$ cat config.mk
export PLATFORM = asap7
export DESIGN_NAME = fb_scan_arbiter
export DESIGN_NICKNAME = d
export VERILOG_FILES = /design/src/rtl/fb_scan_arbiter.sv
export SDC_FILE = /design/constraint.sdc
export NUM_CORES = 2
export LEC_CHECK = 0
export BUFFER_PORTS_ARGS = -buffer_cell BUFx2_ASAP7_75t_R
export CAP_MARGIN = 20
export CORE_ASPECT_RATIO = 0.9
export CORE_MARGIN = 1.2
export CORE_UTILIZATION = 36
export CORNER = WC
export CTS_CLUSTER_DIAMETER = 5
export CTS_CLUSTER_SIZE = 10
export DETAILED_ROUTE_END_ITERATION = 6
export MAX_ROUTING_LAYER = M5
export PLACE_DENSITY = 0.65
export SYNTH_ARGS = -nofsm -noshare
export SYNTH_HDL_FRONTEND = slang
export SYNTH_SLANG_ARGS = --single-unit
$ cat constraint.sdc
# times in ps, capacitances in fF
create_clock -name clk -period 520 [get_ports clk]
set_input_delay 26 -clock clk [delete_from_list [all_inputs] [get_ports clk]]
set_output_delay 26 -clock clk [all_outputs]
set_load 0.5 [all_outputs]
$ cat src/rtl/fb_scan_arbiter.sv
// Framebuffer SRAM arbiter: shares one single-port SRAM between GPU pixel writes and
// row prefetch into a ping-pong line buffer, then scales the buffered row onto the VGA raster.
module fb_scan_arbiter #(
    parameter int FB_W   = 160,
    parameter int FB_H   = 120,
    parameter int SCALE  = 4,
    parameter int PIX_W  = 8,
    parameter int ADDR_W = 15
) (
    input  logic              clk,
    input  logic              reset,
    input  logic [9:0]        vga_x,
    input  logic [9:0]        vga_y,
    input  logic              vga_blank,
    input  logic              gpu_req,
    input  logic [ADDR_W-1:0] gpu_addr,
    input  logic [PIX_W-1:0]  gpu_wdata,
    output logic              gpu_gnt,
    output logic              mem_en,
    output logic              mem_we,
    output logic [ADDR_W-1:0] mem_addr,
    output logic [PIX_W-1:0]  mem_wdata,
    input  logic [PIX_W-1:0]  mem_rdata,
    output logic [PIX_W-1:0]  pix_out,
    output logic              underrun
);

    localparam int SC_LOG = $clog2(SCALE);
    localparam int COL_W  = $clog2(FB_W);

    typedef enum logic {ST_IDLE = 1'b0, ST_FETCH = 1'b1} state_t;
    typedef enum logic {OWN_FETCH = 1'b0, OWN_GPU = 1'b1} owner_t;

    state_t             r_state;
    state_t             w_state_nxt;
    owner_t             r_last_owner;
    logic [9:0]         r_y_prev;
    logic [COL_W-1:0]   r_col;
    logic [ADDR_W-1:0]  r_base;
    logic               r_fetch_buf;
    logic               r_disp_sel;
    logic               r_underrun;
    logic               r_cap_valid;
    logic [COL_W-1:0]   r_cap_col;
    logic               r_cap_buf;
    logic [PIX_W-1:0]   r_pix_out;
    logic [PIX_W-1:0]   r_linebuf0 [FB_W];
    logic [PIX_W-1:0]   r_linebuf1 [FB_W];

    logic               w_trig;
    logic [9:0]         w_src_row;
    logic [9:0]         w_next_row;
    logic               w_fetch_trig;
    logic               w_sel_trig;
    logic [9:0]         w_new_row;
    logic               w_new_buf;
    logic               w_fetch_req;
    logic               w_fetch_gnt;
    logic               w_gpu_gnt;
    logic [9:0]         w_src_x;
    logic [PIX_W-1:0]   w_lb_pix;

    assign w_trig     = (vga_y != r_y_prev);
    assign w_src_row  = vga_y >> SC_LOG;
    assign w_next_row = w_src_row + 10'd1;

    // Line-change decode: frame start fetches row 0, every SCALE-th line flips display and prefetches the next row
    always_comb begin
        w_fetch_trig = 1'b0;
        w_sel_trig   = 1'b0;
        w_new_row    = 10'd0;
        w_new_buf    = 1'b0;
        if (w_trig) begin
            if (vga_y == 10'd524) begin
                w_fetch_trig = 1'b1;
                w_new_row    = 10'd0;
                w_new_buf    = 1'b0;
            end else if ((vga_y < 10'd480) && ((vga_y & 10'(SCALE - 1)) == 10'd0)) begin
                w_sel_trig = 1'b1;
                if (w_next_row < 10'(FB_H)) begin
                    w_fetch_trig = 1'b1;
                    w_new_row    = w_next_row;
                    w_new_buf    = w_next_row[0];
                end else begin
                    w_fetch_trig = 1'b0;
                end
            end else begin
                w_fetch_trig = 1'b0;
            end
        end else begin
            w_fetch_trig = 1'b0;
        end
    end

    // A fetch never issues on a trigger clk, so a restarted fetch begins cleanly at column 0
    assign w_fetch_req = (r_state == ST_FETCH) && !w_fetch_trig && !reset;

    // Arbitration and SRAM drive
    always_comb begin
        w_gpu_gnt   = 1'b0;
        w_fetch_gnt = 1'b0;
        mem_en      = 1'b0;
        mem_we      = 1'b0;
        mem_addr    = {ADDR_W{1'b0}};
        mem_wdata   = {PIX_W{1'b0}};
        if (w_fetch_req) begin
            if (gpu_req && (r_last_owner == OWN_FETCH)) begin
                w_gpu_gnt = 1'b1;
            end else begin
                w_fetch_gnt = 1'b1;
            end
        end else begin
            w_gpu_gnt = gpu_req && !reset;
        end
        if (w_gpu_gnt) begin
            mem_en    = 1'b1;
            mem_we    = 1'b1;
            mem_addr  = gpu_addr;
            mem_wdata = gpu_wdata;
        end else if (w_fetch_gnt) begin
            mem_en   = 1'b1;
            mem_we   = 1'b0;
            mem_addr = r_base + ADDR_W'(r_col);
        end else begin
            mem_en = 1'b0;
        end
    end

    assign gpu_gnt = w_gpu_gnt;

    // Next-state logic
    always_comb begin
        w_state_nxt = r_state;
        if (w_fetch_trig) begin
            w_state_nxt = ST_FETCH;
        end else if (w_fetch_gnt && (r_col == COL_W'(FB_W - 1))) begin
            w_state_nxt = ST_IDLE;
        end else begin
            w_state_nxt = r_state;
        end
    end

    // FSM, fetch pointer, owner history and sticky underrun
    always_ff @(posedge clk) begin
        if (reset) begin
            r_state      <= ST_IDLE;
            r_last_owner <= OWN_FETCH;
            r_y_prev     <= vga_y;
            r_col        <= {COL_W{1'b0}};
            r_base       <= {ADDR_W{1'b0}};
            r_fetch_buf  <= 1'b0;
            r_disp_sel   <= 1'b0;
            r_underrun   <= 1'b0;
        end else begin
            r_state  <= w_state_nxt;
            r_y_prev <= vga_y;
            if (w_gpu_gnt) begin
                r_last_owner <= OWN_GPU;
            end else if (w_fetch_gnt) begin
                r_last_owner <= OWN_FETCH;
            end
            if (w_fetch_trig) begin
                r_col       <= {COL_W{1'b0}};
                r_base      <= ADDR_W'(w_new_row) * ADDR_W'(FB_W);
                r_fetch_buf <= w_new_buf;
            end else if (w_fetch_gnt) begin
                r_col <= r_col + COL_W'(1);
            end
            if (w_sel_trig) begin
                r_disp_sel <= w_src_row[0];
            end
            if (w_fetch_trig && (r_state == ST_FETCH)) begin
                r_underrun <= 1'b1;
            end
        end
    end

    // Read-return bookkeeping: SRAM data arrives one clk after the strobe
    always_ff @(posedge clk) begin
        if (reset) begin
            r_cap_valid <= 1'b0;
            r_cap_col   <= {COL_W{1'b0}};
            r_cap_buf   <= 1'b0;
        end else begin
            r_cap_valid <= w_fetch_gnt;
            r_cap_col   <= r_col;
            r_cap_buf   <= r_fetch_buf;
        end
    end

    // Line buffer storage, deliberately not reset
    always_ff @(posedge clk) begin
        if (r_cap_valid) begin
            if (r_cap_buf) begin
                r_linebuf1[r_cap_col] <= mem_rdata;
            end else begin
                r_linebuf0[r_cap_col] <= mem_rdata;
            end
        end
    end

    assign w_src_x = vga_x >> SC_LOG;

    // Display-side line buffer read
    always_comb begin
        w_lb_pix = {PIX_W{1'b0}};
        if (w_src_x < 10'(FB_W)) begin
            if (r_disp_sel) begin
                w_lb_pix = r_linebuf1[w_src_x[COL_W-1:0]];
            end else begin
                w_lb_pix = r_linebuf0[w_src_x[COL_W-1:0]];
            end
        end else begin
            w_lb_pix = {PIX_W{1'b0}};
        end
    end

    // Registered pixel output
    always_ff @(posedge clk) begin
        if (reset) begin
            r_pix_out <= {PIX_W{1'b0}};
        end else begin
            r_pix_out <= vga_blank ? {PIX_W{1'b0}} : w_lb_pix;
        end
    end

    assign pix_out  = r_pix_out;
    assign underrun = r_underrun;

endmodule
After elaboration in Yosys (flattened, before gate mapping):

Memories as Yosys holds them, arrays and structs flattened.
Index checks and enable logic that the tools add are counted.

* output and inout bits: 35
* logic and storage cells: 76
* flip-flop bits (word level): 51
* input port bits: 55
* memories: 2
* memory bits (writable): 2560

* add/sub/neg operators: 3
* bitwise operators: 2
* multipliers: 1
* mux-type cells: 36
* equal/unequal tests: 3
* reductions and logical operators: 14
* $lt $le $gt $ge: 3

Memories
* r_linebuf0: depth 160, bits a word 8, read ports 1, clocked after Yosys merged registers in 0, wr ports 1, RTL line 47 `logic [PIX_W-1:0] r_linebuf0 [FB_W];`
* r_linebuf1: depth 160, bits a word 8, read ports 1, clocked after Yosys merged registers in 0, wr ports 1, RTL line 48 `logic [PIX_W-1:0] r_linebuf1 [FB_W];`

Operators with widths (number)
* $mux 15: 2
* $mux 1: 28
* $mux 9: 3
* $mux 8: 2
* $add 15x8->15: 1
* $eq 10x10->1 const B: 1
* $logic_not 10->1: 1
* $lt 10x9->1 const B: 1
* $mul 10x3->10 const B: 1
* $mux 10: 1
* $ne 10x10->1: 1
* $add 8x1->9 const B: 1
* $lt 9x7->1 const B: 1
* $add 8x1->8 const B: 1
* $eq 8x8->1 const B: 1
* $lt 8x8->1 const B: 1
* $logic_and 1x1->1: 7
* $reduce_bool 2->1: 2
* $reduce_or 3->1: 1
* $logic_not 1->1: 2
* $not 1->1: 2
* $reduce_or 2->1: 1

Depth between registers and ports, before layout:

* word-level depth: 13
* depth in mapped cells: 14
* depth with buffers taken out: 11

Least setup slack after synthesis:

Ideal clock, no wire load.

* path type: reg-to-reg
* start: register r_y_prev[2]
* end: register r_col[7]
* buffers on the path: 0
* period minus slack after synthesis: 566.7 ps
* required time: 491.6 ps
* setup time: 28.4 ps
* data arrival time: 538.3 ps
* path slack: -46.7 ps
* stages on the path, launching flop included: 10
* cell sequence: DFFHQNx1 > OA22x2 > AND5x1 > AO31x2 > AOI21x1 > OR3x1 > OR5x1 > OR4x1 > XNOR2x1 > AND2x2

* cells in the longest elaborated chain, start to end: 6
* elaborated cells between the ends (all ways): 7
* classes of those cells: eq/ne (1); mux (2); reduce/logical (4)

Ends and longest elaborated chain
* start: declaration: RTL line 37 `logic [9:0] r_y_prev;`
* start signal: assignment: RTL line 148 `r_y_prev <= vga_y;`
* start signal: assignment: RTL line 156 `r_y_prev <= vga_y;`
* $ne 10x10->1 *: RTL line 63 `assign w_trig = (vga_y != r_y_prev);`
* $mux 1 *: RTL line 73 `if (w_trig) begin`
* $logic_not 1->1: RTL line 96 `assign w_fetch_req = (r_state == ST_FETCH) && !w_fetch_trig && !reset;`
* $logic_and 1x1->1 (2 in a row): RTL line 96
* $mux 1: RTL line 106 `if (w_fetch_req) begin`
* end signal: assignment: RTL line 149 `r_col <= {COL_W{1'b0}};`
* end signal: assignment: RTL line 163 `r_col <= {COL_W{1'b0}};`
* end signal: assignment: RTL line 167 `r_col <= r_col + COL_W'(1);`
* end: declaration: RTL line 38 `logic [COL_W-1:0] r_col;`

Mark *: on every way between the ends. The rest lies on a longest branch, timed or not.
A chain may end at the register's enable or synchronous reset.

Worst setup path after layout:

* start: register r_base[5]
* end: output port mem_addr[14]

* cells in the longest elaborated chain, start to end: 3

Ends and longest elaborated chain
* start: declaration: RTL line 39 `logic [ADDR_W-1:0] r_base;`
* start signal: assignment: RTL line 150 `r_base <= {ADDR_W{1'b0}};`
* start signal: assignment: RTL line 164 `r_base <= ADDR_W'(w_new_row) * ADDR_W'(FB_W);`
* $add 15x8->15: RTL line 123 `mem_addr = r_base + ADDR_W'(r_col);`
* $mux 15: RTL line 120 `end else if (w_fetch_gnt) begin`
* $mux 15: RTL line 115 `if (w_gpu_gnt) begin`
* end: declaration: RTL line 21 `output logic [ADDR_W-1:0] mem_addr,`

Every way passes these cells.

==> results.cfg <==
[drt]
dr.pass1.iters = 6
vias_per_cell = 8.13
drt_iter0_markers = 3126
drt_wl_total_um = 46200
vias = 126000
ant_nets = 0
route.detailed.drc = 0
wire_per_inst_um = 2.97

[die]
num_io_pins = 90
coreArea_um2 = 4930
die_h_um = 69.2
die_x_um = 76.7
row_count = 246
start_util_pct = 36.3
die-area_um2 = 5310

[clock_tree]
cts_buffers = 346
cts_tree = built
clkTransAtPathRegs_ps = 16
root_buffer = BUFx16f
numClockSinks = 2610
clk_latency_ps = 183
cts_max_level = 5
clockBufferDepth = 4

[final_layout]
fillers = 22200
fin_util_pct = 41.0
multi_input_area_um2 = 902
antenna_cells = 0
drive_gt1_share_pct = 26.9
layout.cells.non_filler = 15500
design_area_um2 = 2020
ff_latch_area_um2 = 761
area_growth_pct = 13.0
fin_nets = 14700

[place]
gp_congestion = 0.646
io_buffer_count = 87
place_inst = 14900
dpl_cell_area_um2 = 1830
dp_hpwl_um = 29900
dp_slack_ps = -177

[pwr]
power.leakage_nw = 29000
power.internal_mw = 11.0
p_sw_share_pct = 19.6
pwr_density_cell_nw_per_um2 = 6800
combPwrFrac_pct = 6.7
clkPwrFrac_pct = 58.7
switchingPower_mw = 2.70
power_frac_seq_pct = 34.6
p_total_mw = 13.7
ir_drop_v = 0.00422

[synth]
synth_commonest_cells = AO21x1 (3696), DFFHQNx1 (2610), NOR2x1 (2527), BUFx2 (1366), AND2x2 (1066)
syn_area_um2 = 1790
seq_area_frac_synth_pct = 42.6
synthFlopType = DFFHQNx1
ys_seq_elements = 2610
yosysTopAreaCell = DFFHQNx1
yosysWarningCount = 1
synthCells = 14300
synth_cell_types = 44
async_reset_ff_share_pct = 0
syn_nets = 14400
yosys.area.top_type_share_pct = 42.6
yosysMostFrequentCell = AO21x1
syn_area_per_cell_um2 = 0.125
ys_top_cells_by_area = DFFHQNx1 (43%), AO21x1 (18%), NOR2x1 (12%)

[sta]
final.setup.tns_ps = -4307
max_freq_mhz = 1420
rsz0062_at_grt = true
slew_headroom_pct = 15.9
whs_ps = 25.6
worst_pin_slew_ps = 269
fin_crit_ps = 703
finClkSkew_ps = 19.2
setup_ws_ps = -183
finalMaxSlewViolations = 0
final-setup-viol-count = 44
hold_violations = 0
post-route-period-util_pct = 135

[worst_setup_path]
arrival_ps = 677
start_kind = flip-flop
crit_type = flip-flop to output pin
startpoint = r_base[5]$_SDFFE_PP0P_
critPathCaptureType = output pin
cp_max_fo = 2
max_stage_delay_ps = 77
crit_path_end = mem_addr[14]
required_ps = 494
rr_worst_depth = 13
path_depth = 10
crit_buf_inv = 1
reg2reg_slack_ps = -86
crit_chain = OR2x2, FAx1, FAx1, OR3x1, OR2x2, OR3x1, OR2x2, XOR2x2, AO22x1, BUFx3
cp_common_cell = OR2x2
r2r-start = r_y_prev[3]$_DFF_P_
cp_top_family = simple AND/OR/NAND/NOR gates
crit-reg2reg-capture = r_base[12]$_SDFFE_PP0P_
slowest_stage = DFFHQNx1

[grt]
grt_max_degree = 74
grt_overflow = 0
first_global_vias = 109000
grt_pass1_wl_um = 66700
grt_util_all_layers_pct = 13.0

[min_path]
min_from = mem_rdata[7]
min_path_type = input pin to flip-flop

[outcome]
failed_checks = setup timing
status = finished with violations

[job]
cap_violations = 0
[layout make-up]
type	instances	share of cell area, %
Tap cell	740	1.07
Clock buffer	469	8.47
Timing Repair Buffer	1359	6.58
Multi-Input combinational cell	9801	44.6
Inverter	507	1.11
Sequential cell	2610	37.7
Clock inverter	57	0.447
[cells in the final DEF (no fill, tap or decap), types with 127 or more instances in the layout]
master    netlist  routed
BUFx2        1366     694
BUFx6f          1     344
INVx1         506     500
AND3x1        231     228
OR2x2         129     129
NAND2x1       620     620
NOR2x1       2527    2526
BUFx24          0     339
OA211x2       643     643
OA21x2        178     178
BUFx3          33     260
AND2x2       1066    1062
DFFHQNx1     2610    2609
AOI21x1       127     127
OR3x1         230     228
AO21x1       3696    3690
[power groups by stage]
stage,Sequential (mW),Clock (mW),Combinational (mW)
2_1_floorplan,4.88,0,0.672
6_report,4.75,8.06,0.914
3_5_place_dp,4.88,0,0.883
4_1_cts,4.75,8.08,0.906
3_3_place_gp,4.88,0,0.884
5_1_grt,4.75,8.28,0.946
[state kept, by name, summed over array words and instances, names as in the netlist]
| register | cells |
|---|---|
| r_y_prev | 10 |
| r_col | 8 |
| r_cap_col | 8 |
| r_cap_valid | 1 |
| pix_out | 8 |
| r_base | 10 |
| underrun | 1 |
| r_linebuf0 | 1280 |
| r_state | 1 |
| r_last_owner | 1 |
| r_cap_buf | 1 |
| r_linebuf1 | 1280 |
| r_disp_sel | 1 |
[timing repair]
| action | in CTS | in global routing |
|---|---|---|
| hold buffers | 109 | 0 |
| cloned | 4 | 0 |
| pin swaps | 71 | 59 |
| setup buffers | 16 | 23 |
| endpoints found under the setup margin | 46 | 79 |
| hold endpoints to repair | 1389 | 0 |
[per-layer routing]
metal,up-vias,wire [um],global-route usage [%]
M4,752,5560,2.98
M1,48200,-,-
M6,0,0,-
M2,70300,18900,25.5
M7,-,0,-
M3,7201,20800,19.0
M5,0,924,1.40
[worst min path at each step]
stage / to / slack [ps] / cells past startpoint
after floorplan: r_y_prev[0]$_DFF_P_ / 10 / 0
after global routing: r_linebuf1[105][7]$_DFFE_PP_ / 17 / 5
after global placement: r_y_prev[1]$_DFF_P_ / 41 / 1
after detailed placement: r_y_prev[1]$_DFF_P_ / 41 / 1
final: r_linebuf1[105][7]$_DFFE_PP_ / 26 / 5
after CTS: r_base[14]$_SDFFE_PP0P_ / 0.6 / 8
[worst reg2reg max path: stages, from the launching register on]
cell and delay [ps]:
DFFHQNx1 83, XOR2x1 37, AND5x1 67, AO31x2 41, BUFx3 29, BUFx6f 26
OR2x2 35, NOR2x1 18, AND3x2 33, FAx1 47, MAJx2 57, MAJx2 35
XNOR2x2 51, OA21x2 35
[kinds of logic (layout without fill, tap and decap cells)]
family                   count (synthesis)  after routing  share of synthesized area (%)
XOR/XNOR                                31             31                          0.281
AND/OR/NAND/NOR                       4842           4844                           23.8
buffers and inverters                 1909           2392                           7.00
flip-flops                            2610           2610                           42.6
adder cells (fa/ha/maj)                  6              6                         0.0563
AO/OA/AOI/OAI                         4920           4920                           26.3
(Power assumes the default switching activity.)
